==> src/rtl/mult16_rr_scheduler.sv <==
// Round-robin front end sharing one 16x16 unsigned array multiplier between two requesters.
// Latency: SETTLE_CYCLES edges from request handshake to rsp_valid; backpressure: response held until rsp_ready, no new grants until drained.
// Backpressure: reqN_ready only in IDLE, so a stalled response blocks both requesters.
module mult16_rr_scheduler #(
    parameter int unsigned SETTLE_CYCLES = 2
) (
    input  logic        clk,
    input  logic        rst,
    input  logic        req0_valid,
    output logic        req0_ready,
    input  logic [15:0] req0_a,
    input  logic [15:0] req0_b,
    input  logic        req1_valid,
    output logic        req1_ready,
    input  logic [15:0] req1_a,
    input  logic [15:0] req1_b,
    output logic        rsp_valid,
    input  logic        rsp_ready,
    output logic        rsp_id,
    output logic [31:0] rsp_product,
    output logic        busy
);

    localparam logic [1:0] IDLE = 2'd0;
    localparam logic [1:0] WAIT = 2'd1;
    localparam logic [1:0] RESP = 2'd2;
    localparam logic [3:0] SETTLE_LD = 4'(SETTLE_CYCLES);

    logic [1:0]  state;
    logic [3:0]  cnt;
    logic        last_grant;
    logic [15:0] op_a;
    logic [15:0] op_b;
    logic [31:0] mul_p;
    logic        grant_vld;
    logic        grant_id;

    // Tie goes to the requester not served last; readys are held low while rst is high.
    always_comb begin
        grant_vld = (state == IDLE) && !rst && (req0_valid || req1_valid);
        grant_id  = (req0_valid && req1_valid) ? ~last_grant : req1_valid;
    end

    assign req0_ready = grant_vld && !grant_id;
    assign req1_ready = grant_vld && grant_id;
    assign busy       = (state != IDLE);

    sixteen_bit_multiplier u_mul (
        .a (op_a),
        .b (op_b),
        .p (mul_p)
    );

    always_ff @(posedge clk or posedge rst) begin
        if (rst) begin
            state       <= IDLE;
            cnt         <= 4'd0;
            last_grant  <= 1'b1;
            op_a        <= 16'd0;
            op_b        <= 16'd0;
            rsp_valid   <= 1'b0;
            rsp_id      <= 1'b0;
            rsp_product <= 32'd0;
        end else begin
            case (state)
                IDLE: begin
                    if (grant_vld) begin
                        op_a       <= grant_id ? req1_a : req0_a;
                        op_b       <= grant_id ? req1_b : req0_b;
                        rsp_id     <= grant_id;
                        last_grant <= grant_id;
                        cnt        <= SETTLE_LD;
                        state      <= WAIT;
                    end
                end
                WAIT: begin
                    // Exiting at <=1 keeps an illegal zero setting from wrapping the counter.
                    if (cnt <= 4'd1) begin
                        cnt         <= 4'd0;
                        rsp_product <= mul_p;
                        rsp_valid   <= 1'b1;
                        state       <= RESP;
                    end else begin
                        cnt <= cnt - 4'd1;
                    end
                end
                RESP: begin
                    if (rsp_ready) begin
                        rsp_valid <= 1'b0;
                        state     <= IDLE;
                    end
                end
                default: state <= IDLE;
            endcase
        end
    end

endmodule

// Combinational 16x16 unsigned shift-and-add array multiplier (SixTeenBitMultiplier).
// Latency: purely combinational, needs settle time before capture.
// Backpressure: none.
module sixteen_bit_multiplier (
    input  logic [15:0] a,
    input  logic [15:0] b,
    output logic [31:0] p
);

    logic [31:0] acc;

    // Each row adds a shifted partial product; the final carry lands in bit 31.
    always_comb begin
        acc = 32'd0;
        for (int i = 0; i < 16; i++) begin
            if (b[i]) begin
                acc = acc + ({16'd0, a} << i);
            end
        end
    end

    assign p = acc;

endmodule
==> config.mk <==
export PLATFORM = ihp-sg13g2
export DESIGN_NAME = mult16_rr_scheduler
export DESIGN_NICKNAME = d
export VERILOG_FILES = /design/src/rtl/mult16_rr_scheduler.sv
export SDC_FILE = /design/constraint.sdc
export NUM_CORES = 1
export LEC_CHECK = 0
export ABC_AREA = 1
export BUFFER_PORTS_ARGS = -buffer_cell sg13g2_buf_4
export CORE_MARGIN = 35
export CORE_UTILIZATION = 50
export CTS_CLUSTER_DIAMETER = 200
export DETAILED_ROUTE_END_ITERATION = 16
export GPL_ROUTABILITY_DRIVEN = 0
export PLACE_DENSITY = 0.71
export REMOVE_ABC_BUFFERS = 1
export SYNTH_ARGS = -nofsm -noshare
export SYNTH_HDL_FRONTEND = slang
export SYNTH_SLANG_ARGS = --single-unit
==> constraint.sdc <==
create_clock -name clk -period 8.59 [get_ports clk]
set_clock_uncertainty 0.05 [all_clocks]
set_input_delay 2.1475 -clock clk [delete_from_list [all_inputs] [get_ports clk]]
set_output_delay 2.1475 -clock clk [all_outputs]
set_load 0.1 [all_outputs]
# Word-level counts from Yosys, hierarchy flattened
# Cells that the tools add are included.
word_totals:
  reg_bits: 73
  inputBits: 69
  output_inout_bits: 37
  wordCells: 77
classes:
  add_sub_neg: 16
  magnitude_cmp: 1
  n_eq_ne: 5
  mux: 29
  n_bitwise: 1
  reduce_logical: 17
ops:
  columns: ["cell", "count"]
  rows:
  - ["two-way mux 32 bit", 15]
  - ["two-way mux 16 bit", 3]
  - ["adder 32 x 17 -> 32 bit", 1]
  - ["adder 32 x 18 -> 32 bit", 1]
  - ["adder 32 x 19 -> 32 bit", 1]
  - ["adder 32 x 20 -> 32 bit", 1]
  - ["adder 32 x 21 -> 32 bit", 1]
  - ["adder 32 x 22 -> 32 bit", 1]
  - ["adder 32 x 23 -> 32 bit", 1]
  - ["adder 32 x 24 -> 32 bit", 1]
  - ["adder 32 x 25 -> 32 bit", 1]
  - ["adder 32 x 26 -> 32 bit", 1]
  - ["adder 32 x 27 -> 32 bit", 1]
  - ["adder 32 x 28 -> 32 bit", 1]
  - ["adder 32 x 29 -> 32 bit", 1]
  - ["adder 32 x 30 -> 32 bit", 1]
  - ["adder 32 x 31 -> 32 bit", 1]
  - ["two-way mux 4 bit", 2]
  - ["one-hot mux 4 bit (2 select lines)", 1]
  - ["two-way mux 2 bit", 3]
  - ["inequality test 2 bit, second input constant", 3]
  - ["one-hot mux 2 bit (3 select lines)", 1]
  - ["AND reduction 2 bit", 3]
  - ["AND reduction 3 bit", 2]
  - ["12 further kinds", 21]

# Longest topological paths before layout
# Gate-level depths: netlist (run 1).
depth:
  ltp_word: 31
  mapped_depth: 136
  ltp_nobuf: 130

# By module
# Synthesis (run 1) repeated with hierarchy kept, for this count alone.
hier_totals:
  hier_cells: 3680
  hier_area_um2: 35471.4
by_module_without_submodules:
  columns: ["module", "instances", "cells_each", "area_per_inst_um2", "seq_area_each_um2"]
  rows:
  - ["sixteen_bit_multiplier", 1, 3242, 28765.3, 0.0]
  - ["mult16_rr_scheduler", 1, 438, 6706.0, 3576.2]

# Worst setup path after synthesis (run 1)
# OpenSTA, ideal clock, no wires.
synth_timing:
  path_kind: "register to register"
  startpoint: "register op_b[0]"
  endpoint: "register rsp_product[30]"
  setup_ns: 0.119
  t_arrival_ns: 8.293
  t_required_ns: 8.421
  slack_ns: 0.128
  path_stages_with_launch: 117
  path_buffers: 18
  synth_period_minus_slack_ns: 8.462
  cell_sequence: "dfrbpq_1 > buf_8 > buf_16 > nand2_2 > xnor2_1 > nand4_1 > nand2_1 > xor2_1 > nand2_2 > nand2_1 > nand2_1 > nand3_1 > buf_4 > nand3_1 > buf_4 > nand3_1 > buf_4 > nand3_1 > [... 81 more ...] > nand2_2 > nor2_1 > a21oi_2 > o21ai_1 > a21oi_1 > o21ai_1 > a21oi_1 > o21ai_1 > nand2_1 > nand2_2 > nand2_1 > nand2_2 > nand2_2 > nand2_2 > nand2_2 > nand3_1 > nand3_1 > nand2_2"
synth_via:
  elab_chain_len: 31
synth_rtl:
  columns: ["element", "line_no", "rtl"]
  rows:
  - ["start, declared", "33", "logic [15:0] op_b;"]
  - ["start signal, assigned", "69", "op_b <= grant_id ? req1_b : req0_b;"]
  - ["two-way mux 16 bit *", "115", "if (b[i]) begin"]
  - ["adder 32 x 17 -> 32 bit", "116", "acc = acc + ({16'd0, a} << i);"]
  - ["two-way mux 32 bit *", "115", null]
  - ["adder 32 x 18 -> 32 bit", "116", null]
  - ["two-way mux 32 bit *", "115", null]
  - ["adder 32 x 19 -> 32 bit", "116", null]
  - ["two-way mux 32 bit *", "115", null]
  - ["adder 32 x 20 -> 32 bit", "116", null]
  - ["[... 15 more ...]", null, null]
  - ["adder 32 x 28 -> 32 bit", "116", null]
  - ["two-way mux 32 bit *", "115", null]
  - ["adder 32 x 29 -> 32 bit", "116", null]
  - ["two-way mux 32 bit *", "115", null]
  - ["adder 32 x 30 -> 32 bit", "116", null]
  - ["two-way mux 32 bit *", "115", null]
  - ["adder 32 x 31 -> 32 bit", "116", null]
  - ["two-way mux 32 bit *", "115", null]
  - ["end signal, assigned", "80", "rsp_product <= mul_p;"]
  - ["end, declared", "20", "output logic [31:0] rsp_product,"]
# Mark *: on every way between the ends. The rest lies on a longest branch, timed or not.
# A chain may end at the register's enable or synchronous reset.

# Worst setup path in the final report (run 1)
layout_timing:
  startpoint: "register op_b[0]"
  endpoint: "register rsp_product[24]"
# Same word-level chain as after synthesis.

==> reports/metrics.csv, run 1 <==
metric,value,unit
fin_nets,5113,
drt-initial-drc-count,1519,
regToRegEndpoint,rsp_product[24]$_DFFE_PP0P_,
dieWidth,336.3,µm
clock-sinks,73,
r2r-start,op_b[0]$_DFFE_PP0P_,
tightest_slew,0.4033,ns
dr.pass1.iters,5,
grt_pass1_vias,25512,
grt_setup_unrepaired,true,
initial_utilization,51.12,%
hp-class,reg -> reg,
ys_seq_elements,73,
areaGrowthSynthToFinish,30.14,%
synth_cell_types,31,
postLayoutCoreUtil,66.53,%
holdPathEnd,cnt[3]$_DFFE_PP0P_,
ys.flop_type,dfrbpq_1,
syn_inst,3745,
cts_max_level,4,
worst_path_most_repeated_cell,nand3_1,
drc_errors,0,
tap_cells,0,
routedWlPerCell,18.84,µm
path_class,reg -> reg,
drv_fanout,1,
period_share,112.4,%
drtAntennaViolNets,0,
worstPathRequired,8.72,ns
crit_fanout,8,
outcome,finished with violations,
row_count,69,
ios,106,
finalSetupViolCount,11,
cts.path.max_buffers,2,
drive_above_1_share,13.21,%
antenna_found_initial,0,
cts_buffers,17,
relSlewSlack,83.92,%
startpoint_type,flop,
syn_area,0.03546,mm²
yosys.cell_count.top_type,nand2_1,
cap_viol_max_count,0,
cts_root_buf,buf_8,
synth_top_area_cell,nand2_1,
hold_depth,2,
clock_latency,0.31,ns
fmax,103.5,MHz
synth_top_area_share,25.93,%
core,0.06936,mm²
setup_ws,-1.068,ns
finalHoldViolCount,0,
cts_tree,done,
slew_viol_final,0,
min_period,9.658,ns
drt-total-wl,95150,µm
r2r_cells,108,
port_buffers,105,
critPathMaxStageDelay,0.24,ns
n_antenna_cell,0,
dp_hpwl,76600,µm
violations,"fanout limit, setup timing",
cp-end-kind,flop,
clk_pin_slew_worst_paths,0.03,ns
cp_slowest_cell,dfrbpq_2,
viasPerCell,5.573,
overflow,0,
grt_usage,10.48,%
dieArea,0.1131,mm²
yosys-top-cells-count,"nand2_1, nand3_1, nand2_2",
synth.top_cells.by_area,"nand2_1, nand3_1, dfrbpq_1",
ys_warn_count,1,
ff2ff_setup_slack,-1.07,ns
syn_area_per_cell,9.468,µm²
dr_total_vias,28140,
arrival,9.78,ns
seq_area_frac_synth,10.09,%
die_height,336.3,µm
grt_max_degree,17,
hp-start,cnt[3]$_DFFE_PP0P_,
grt_pass1_wl,150400,µm
==> per-stage QoR <==
stage	std cells	hold WS [ns]	setup TNS, ns	cell area (µm²)	setup slack (ns)
2_1_floorplan	3470	0.1965	-1.346	32490	-0.3326
3_3_place_gp	4775	0.2084	-2.915	42830	-0.5247
3_5_place_dp	4775	0.2150	-5.530	42830	-0.8469
4_1_cts	4955	0.2235	-3.385	45130	-0.5119
5_1_grt	5049	0.2480	-21.62	46150	-2.009
6_report	5049	0.2259	-8.137	46150	-1.068
==> cell families after synthesis <==
kind of cell | after synthesis | synth area share [%]
simple gates | 2715 | 64.16
buf+inv | 512 | 12.13
xor+xnor | 119 | 4.871
flops | 73 | 10.09
compound gates | 326 | 8.759
==> what timing repair did <==
item | 4_1_cts | 5_1_grt
resized for setup | 80 | 82
setup endpoints to repair | 10 | 16
hold buffers | 0 | 0
hold endpoints to repair | 0 | 0
pin swaps | 96 | 117
setup buffers | 156 | 95
cloned | 0 | 0
==> worst max-delay path by stage <==
stage / end / start / cells after the start / slack [ns]
after floorplan: rsp_product[30]$_DFFE_PP0P_ / op_a[2]$_DFFE_PP0P_ / 102 / -0.33
after global placement: rsp_product[30]$_DFFE_PP0P_ / op_b[0]$_DFFE_PP0P_ / 113 / -0.52
after detailed placement: rsp_product[29]$_DFFE_PP0P_ / op_b[0]$_DFFE_PP0P_ / 115 / -0.85
after CTS: rsp_product[30]$_DFFE_PP0P_ / op_b[0]$_DFFE_PP0P_ / 112 / -0.51
after global routing: rsp_product[24]$_DFFE_PP0P_ / op_b[0]$_DFFE_PP0P_ / 110 / -2.01
final: rsp_product[24]$_DFFE_PP0P_ / op_b[0]$_DFFE_PP0P_ / 108 / -1.07
==> per-layer routing <==
metal / GRT usage [%] / routed length (µm)
Metal5: 0.04833 / 128
Metal4: 0.4392 / 7721
Metal3: 16.32 / 39900
Metal2: 26.12 / 47400
==> area by class of cell <==
cell class | instances | area (µm²)
multi-input cells | 3160 | 28180
fillers | 4033 | 23210
repair buffers | 1555 | 12260
flip-flops and latches | 73 | 3582
inverters | 237 | 1330
clock buffers | 17 | 749.3
clock inverters | 7 | 38.10
==> critical path, delay by kind of cell, from the launching register on <==
kind,cells,cell delay (ns)
compound gates,14,1.30
xor+xnor,2,0.20
buf+inv,32,2.64
flops,1,0.24
simple gates,60,5.10
==> flip-flops by register name, summed over array words and instances (netlist names) <==
signal	count
op_a	16
rsp_product	32
op_b	16
state	2
cnt	4
last_grant	1
rsp_valid	1
rsp_id	1
==> cells in the final DEF, fill, tap and decap left out <==
master,count
and2_1,6
nor2b_1,30
a21o_1,16
nor2_1,115
nor3_1,12
buf_8,5
nand2b_1,41
nand4_1,7
buf_2,42
buf_1,1394
o21ai_1,108
buf_16,16
inv_1,226
xnor2_1,91
dfrbpq_2,3
or2_1,1
buf_4,115
dfrbpq_1,70
a21oi_1,120
nand2b_2,4
a22oi_1,17
nand2_2,378
inv_2,16
nand3b_1,5
nand3_1,898
inv_4,2
xor2_1,28
nor2_2,14
a21oi_2,65
nor3_2,5
nor2b_2,2
nand2_1,1197
Power of run 1 is left out: the tool's default activity adds up to more than one toggle a clock period on the data nets, which glitch-free logic cannot reach.
==> run 2: changes to the inputs <==
PLACE_DENSITY = 0.68   (was 0.71)
SETUP_SLACK_MARGIN = 0.3   (was not set)
clock period = 10.36 ns   (was 8.59 ns; I/O delays follow)
==> run 2 against run 1 <==
Via count decreased by 12%; design area decreased by 15%; the run ends with fanout limit unresolved; highest routed layer unchanged; utilization decreased by 10 points; global-route usage decreased by 1.3 points; sequential share of layout area increased by 1.4 points; critical path type unchanged; die area unchanged; critical path depth decreased by 7; wire length decreased by 8.9%; cell count decreased by 19%; worst hold slack got worse by 0.0077 ns; fmax decreased by 0.63%; first-iteration DRC count decreased by 15%.
==> reports/metrics.csv, run 2 (same netlist as run 1, synthesis figures left out) <==
metric,value,unit,change
startpoint_type,flop,,
drt-total-wl,86680,µm,-8.9%
ios,106,,unchanged
multiInputGateArea,0.02832,mm²,+0.50%
top_regs,"rsp_product (32), op_a (16), op_b (16)",,
initial_utilization,51.12,%,unchanged
cts.path.max_buffers,2,,unchanged
placed_cells,3800,,-20%
n_antenna_cell,0,,unchanged
clock_latency,0.31,ns,about the same
min_period,9.720,ns,+0.06115 ns
nFillCells,4448,,+10%
arrival,9.85,ns,+0.07 ns
largest_reg_flops,32,,unchanged
row_count,69,,unchanged
drc_errors,0,,unchanged
grt_max_degree,17,,unchanged
violations,fanout limit,,
port_buffers,105,,unchanged
cp_slowest_cell,nand3_1,,
crit_fanout,8,,unchanged
drtAntennaViolNets,0,,unchanged
outcome,finished with violations,,
drt-initial-drc-count,1297,,-15%
register_area,0.003585,mm²,+0.10%
final_common_cell,nand2_1,,
cp-end-kind,flop,,
cts_max_level,4,,unchanged
clock-sinks,73,,unchanged
dieArea,0.1131,mm²,unchanged
dr.pass1.iters,5,,unchanged
grt_setup_unrepaired,true,,
dr_total_vias,24841,,-12%
finalHoldViolCount,0,,unchanged
die_height,336.3,µm,unchanged
finalSetupViolCount,0,,-11
viasPerCell,6.081,,+9.1%
cts_buffers,17,,unchanged
regMostFlops,rsp_product,,
clk_pin_slew_worst_paths,0.03,ns,about the same
core,0.06936,mm²,unchanged
dp_hpwl,69680,µm,-9.0%
cts_tree,done,,
routedWlPerCell,21.22,µm,+13%
stdcell_count,4085,,-19%
drive_above_1_share,16.74,%,+3.5 points
worstPathRequired,10.49,ns,+1.77 ns
areaGrowthSynthToFinish,10.62,%,
slew_viol_final,0,,unchanged
crit_family,simple AND/OR/NAND/NOR gates,,
drv_fanout,1,,unchanged
grt_usage,9.228,%,-1.3 points
worst_path_most_repeated_cell,nand3_1,,
fin_nets,4149,,-19%
tap_cells,0,,unchanged
tightest_slew,0.3708,ns,-0.03253 ns
dieWidth,336.3,µm,unchanged
path_class,reg -> reg,,
period_share,93.82,%,-19 points
path_buf_inv,11,,-66%
hp-class,reg -> reg,,
fmax,102.9,MHz,-0.63%
critPathMaxStageDelay,0.21,ns,-0.03 ns
grt_pass1_wl,131300,µm,-13%
final_cell_mix,"nand2_1, nand3_1, buf_1",,
overflow,0,,unchanged
cap_viol_max_count,0,,unchanged
antenna_found_initial,0,,unchanged
relSlewSlack,85.21,%,+1.3 points
grt_pass1_vias,22452,,-12%
cts_root_buf,buf_8,,
[run 2: cell types whose count changed in the layout (fill, tap and decap cells not counted), moves of 7 or more]
cell	delta
buf_1	-940
nand2_1	-36
nand2_2	+36
buf_2	-23
a21oi_1	+7
a21oi_2	-7
[run 2: area by class of cell]
class,instances,share of cell area (%)
multi-input combinational,3160,72.21
timing repair buffer,591,13.25
clock buffer,17,1.910
inverter,237,3.391
clock inverter,7,0.09714
sequential,73,9.140
[run 2: metal layers]
| layer | GRT usage [%] | wire (µm) |
|---|---|---|
| Metal2 | 21.02 | 41700 |
| Metal3 | 16.25 | 39980 |
| Metal4 | 0.05956 | 4971 |
| Metal5 | 0 | 27 |
[run 2: path summary, 6_finish.rpt]
| kind | slack [ns] | startpoint | depth (start not counted) | to |
|---|---|---|---|---|
| worst max-delay path | 0.64 | op_a[0]$_DFFE_PP0P_ | 101 | rsp_product[30]$_DFFE_PP0P_ |
| worst min-delay path | 0.22 | cnt[3]$_DFFE_PP0P_ | 2 | cnt[3]$_DFFE_PP0P_ |
| worst max register to register | 0.64 | op_a[0]$_DFFE_PP0P_ | 101 | rsp_product[30]$_DFFE_PP0P_ |
| worst min register to register | 0.22 | cnt[3]$_DFFE_PP0P_ | 2 | cnt[3]$_DFFE_PP0P_ |
| max in group asynchronous | 6.82 | rst | 5 | op_b[13]$_DFFE_PP0P_ |
| min in group asynchronous | 2.57 | rst | 2 | op_a[4]$_DFFE_PP0P_ |
[run 2: tightest hold or removal path: cells and delay by family, from the launching register on]
kind	cells	cell delay (ns)
compound gates	1	0.03
flops	1	0.18
buf+inv	1	0.03
[run 2: per-stage QoR]
step / utilization, % / hold slack (ns) / TNS, ns / setup WS, ns / instance area (µm²)
finish: 56.56 / 0.2182 / 0 / 0.6405 / 39230
global route: 56.56 / 0.2368 / -1.638 / -0.3911 / 39230
CTS: 52.53 / 0.2211 / 0 / 0.5976 / 36430
detailed placement: 51.39 / 0.2118 / 0 / 0.6584 / 35640
global placement: 51.39 / 0.2088 / 0 / 0.7677 / 35640
floorplan: - / 0.1965 / 0 / 1.437 / 32490
[run 2: timing repair]
action,in CTS,in global routing
hold buffers,0,0
gates resized for setup,0,198
hold endpoints to repair,0,0
setup endpoints to repair,0,11
setup buffers,0,261
Power of run 2 is left out for the same reason.
==> run 3: changes to the inputs <==
CTS_CLUSTER_DIAMETER = 100   (was 200)
SYNTH_HIERARCHICAL = 1   (was not set)
==> run 3 against run 2 <==
Via count down 3.7%; sequential share of layout area about the same; wire length decreased by 10%; die area is essentially flat; flip-flop and latch count unchanged; critical endpoint is now rsp_product[21]$_DFFE_PP0P_; cell count hardly changed; fmax decreased by 0.33%; synthesized area about the same; the flow still finishes with violations (fanout limit); non-clock buffer count rose by 33.
==> reports/metrics.csv, run 3 <==
metric,value,unit,change
drtAntennaViolNets,0,,unchanged
n_antenna_cell,0,,unchanged
startpoint_type,flop,,
synth_top_area_share,24.04,%,-1.9 points
drc_errors,0,,unchanged
tightest_slew,0.3765,ns,+0.005786 ns
clock-sinks,73,,unchanged
cts_hold_buf,0,,unchanged
finalHoldViolCount,0,,unchanged
drive_above_1_share,19.30,%,+2.6 points
synth.top_cells.by_area,"nand2_1, nand3_1, nand2_2",,
overflow,0,,unchanged
cp_slowest_cell,dfrbpq_2,,
violations,fanout limit,,
crit_fanout,6,,-2
synth_comb_area_leader,simple AND/OR/NAND/NOR gates,,
dp_hpwl,61310,µm,-12%
viasPerCell,5.861,,-3.6%
tns,0,ns,unchanged
hp-class,reg -> reg,,
grt_setup_unrepaired,true,,
dieArea,0.1131,mm²,about the same
nFillCells,4458,,+0.22%
drt-initial-drc-count,1239,,-4.5%
dr_total_vias,23923,,-3.7%
ys_warn_count,4,,+3
yosys-top-cells-count,"nand2_1, nand3_1, nand2_2",,
final_cell_mix,"nand2_1, nand3_1, buf_1",,
die_height,336.4,µm,about the same
slew_viol_final,0,,unchanged
period_share,94.13,%,+0.31 points
outcome,finished with violations,,
arrival,9.86,ns,about the same
syn_area_per_cell,9.639,µm²,+1.8%
fmax,102.5,MHz,-0.33%
worstPathRequired,10.47,ns,-0.02 ns
ys_seq_elements,73,,unchanged
finalSetupViolCount,0,,unchanged
worst_path_most_repeated_cell,nand3_1,,
path_class,reg -> reg,,
synth_mux_area_share,0,%,unchanged
core,0.06936,mm²,unchanged
synth_xor_xnor_area_share,3.969,%,-0.90 points
final_area,0.03911,mm²,-0.31%
syn_area,0.03547,mm²,about the same
critPathMaxStageDelay,0.21,ns,about the same
drt-total-wl,78060,µm,-10%
initial_utilization,51.14,%,about the same
cap_viol_max_count,0,,unchanged
fin_nets,4146,,-0.072%
grt_pass1_vias,21614,,-3.7%
relSlewSlack,84.98,%,-0.23 points
dieWidth,336.4,µm,about the same
clk_pin_slew_worst_paths,0.03,ns,about the same
cp-end-kind,flop,,
ys.flop_type,dfrbpq_1,,
cts.path.max_buffers,2,,unchanged
port_buffers,105,,unchanged
seq_area_frac_synth,10.08,%,about the same
holdWs,0.2385,ns,+0.02030 ns
row_count,69,,unchanged
areaGrowthSynthToFinish,10.25,%,
yosys.cell_count.top_type,nand2_1,,
synth_top_area_cell,nand2_1,,
cts_root_buf,buf_8,,
synth_compound_area_share,8.337,%,-0.42 points
grt_max_degree,17,,unchanged
cts_tree,done,,
syn_inst,3680,,-1.7%
regMostFlops,rsp_product,,
grt_usage,8.139,%,-1.1 points
tap_cells,0,,unchanged
cts_max_level,4,,unchanged
min_period,9.752,ns,+0.03204 ns
yosys.area_share.simple,63.52,%,-0.64 points
largest_reg_flops,32,,unchanged
routedWlPerCell,19.12,µm,-9.9%
setup_ws,0.6084,ns,-0.03204 ns
drv_fanout,1,,unchanged
antenna_found_initial,0,,unchanged
placed_area,0.03535,mm²,-0.83%
dr.pass1.iters,5,,unchanged
final_common_cell,nand2_1,,
preCtsSetupSlack,0.7221,ns,+0.06374 ns
synth_cell_types,33,,+6.5%
top_regs,"rsp_product (32), op_a (16), op_b (16)",,
cts_buffers,17,,unchanged
ios,106,,unchanged
clock_latency,0.31,ns,about the same
grt_pass1_wl,119800,µm,-8.8%
==> run 3: changes by cell type after synthesis, sizes merged, moves of 4 or more <==
cell,change
nand2,-14
nor2b,-4
inv,+65
xnor2,-16
nor2,+20
nand3,-64
buf,-31
nand2b,+5
xor2,-6
a21o,-8
a22oi,-13
==> run 3: worst max-delay path: cells and delay by family, from the launching register on <==
kind                      cells  cell delay (ns)
and+or+nand+nor              66             5.47
buffers and inverters        33             2.52
AOI/OAI and AO/OA            11             1.18
DFF                           1             0.21
xor gates and xnor gates      2             0.18
==> run 3: cell type report <==
cell class | instances | area [µm²] | area share, %
sequential | 73 | 3587 | 9.173
clock inverter | 7 | 38.10 | 0.09743
timing repair buffer | 624 | 5441 | 13.91
inverter | 302 | 1771 | 4.528
clock buffer | 17 | 749.3 | 1.916
multi-input combinational | 3059 | 27520 | 70.37
==> run 3: routing by layer <==
layer,wire length [µm],vias up,global-route usage [%]
Metal3,33560,573,13.54
Metal4,3473,0,0.1042
Metal1,-,12613,-
Metal2,41020,10737,19.47
Metal5,0,-,0
==> run 3: stage by stage <==
step / util (%) / instances
final: 56.38 / 4082
after global routing: 56.38 / 4082
after CTS: 52.10 / 3783
after detailed placement: 50.97 / 3759
after global placement: 50.97 / 3759
after floorplan: - / 3434
==> run 3: cells by family after synthesis <==
kind of cell              count (synthesis)
AOI/OAI and AO/OA                       304
xor gates and xnor gates                 97
buffers and inverters                   548
DFF                                      73
and+or+nand+nor                        2658
==> run 3: worst paths after layout <==
| path | to | start | slack [ns] | depth (start not counted) |
|---|---|---|---|---|
| worst min register to register | rsp_product[2]$_DFFE_PP0P_ | rsp_product[2]$_DFFE_PP0P_ | 0.24 | 2 |
| max in group asynchronous | rsp_product[31]$_DFFE_PP0P_ | rst | 6.48 | 7 |
| worst max-delay path | rsp_product[21]$_DFFE_PP0P_ | op_b[0]$_DFFE_PP0P_ | 0.61 | 112 |
| min in group asynchronous | op_a[0]$_DFFE_PP0P_ | rst | 2.59 | 2 |
| worst max register to register | rsp_product[21]$_DFFE_PP0P_ | op_b[0]$_DFFE_PP0P_ | 0.61 | 112 |
| worst min-delay path | rsp_product[2]$_DFFE_PP0P_ | rsp_product[2]$_DFFE_PP0P_ | 0.24 | 2 |
==> run 3: what timing repair did <==
action                                  CTS  global route
setup buffers                             0           299
resized for setup                         0           187
endpoints found under the setup margin    0            10
Power of run 3 is left out for the same reason.
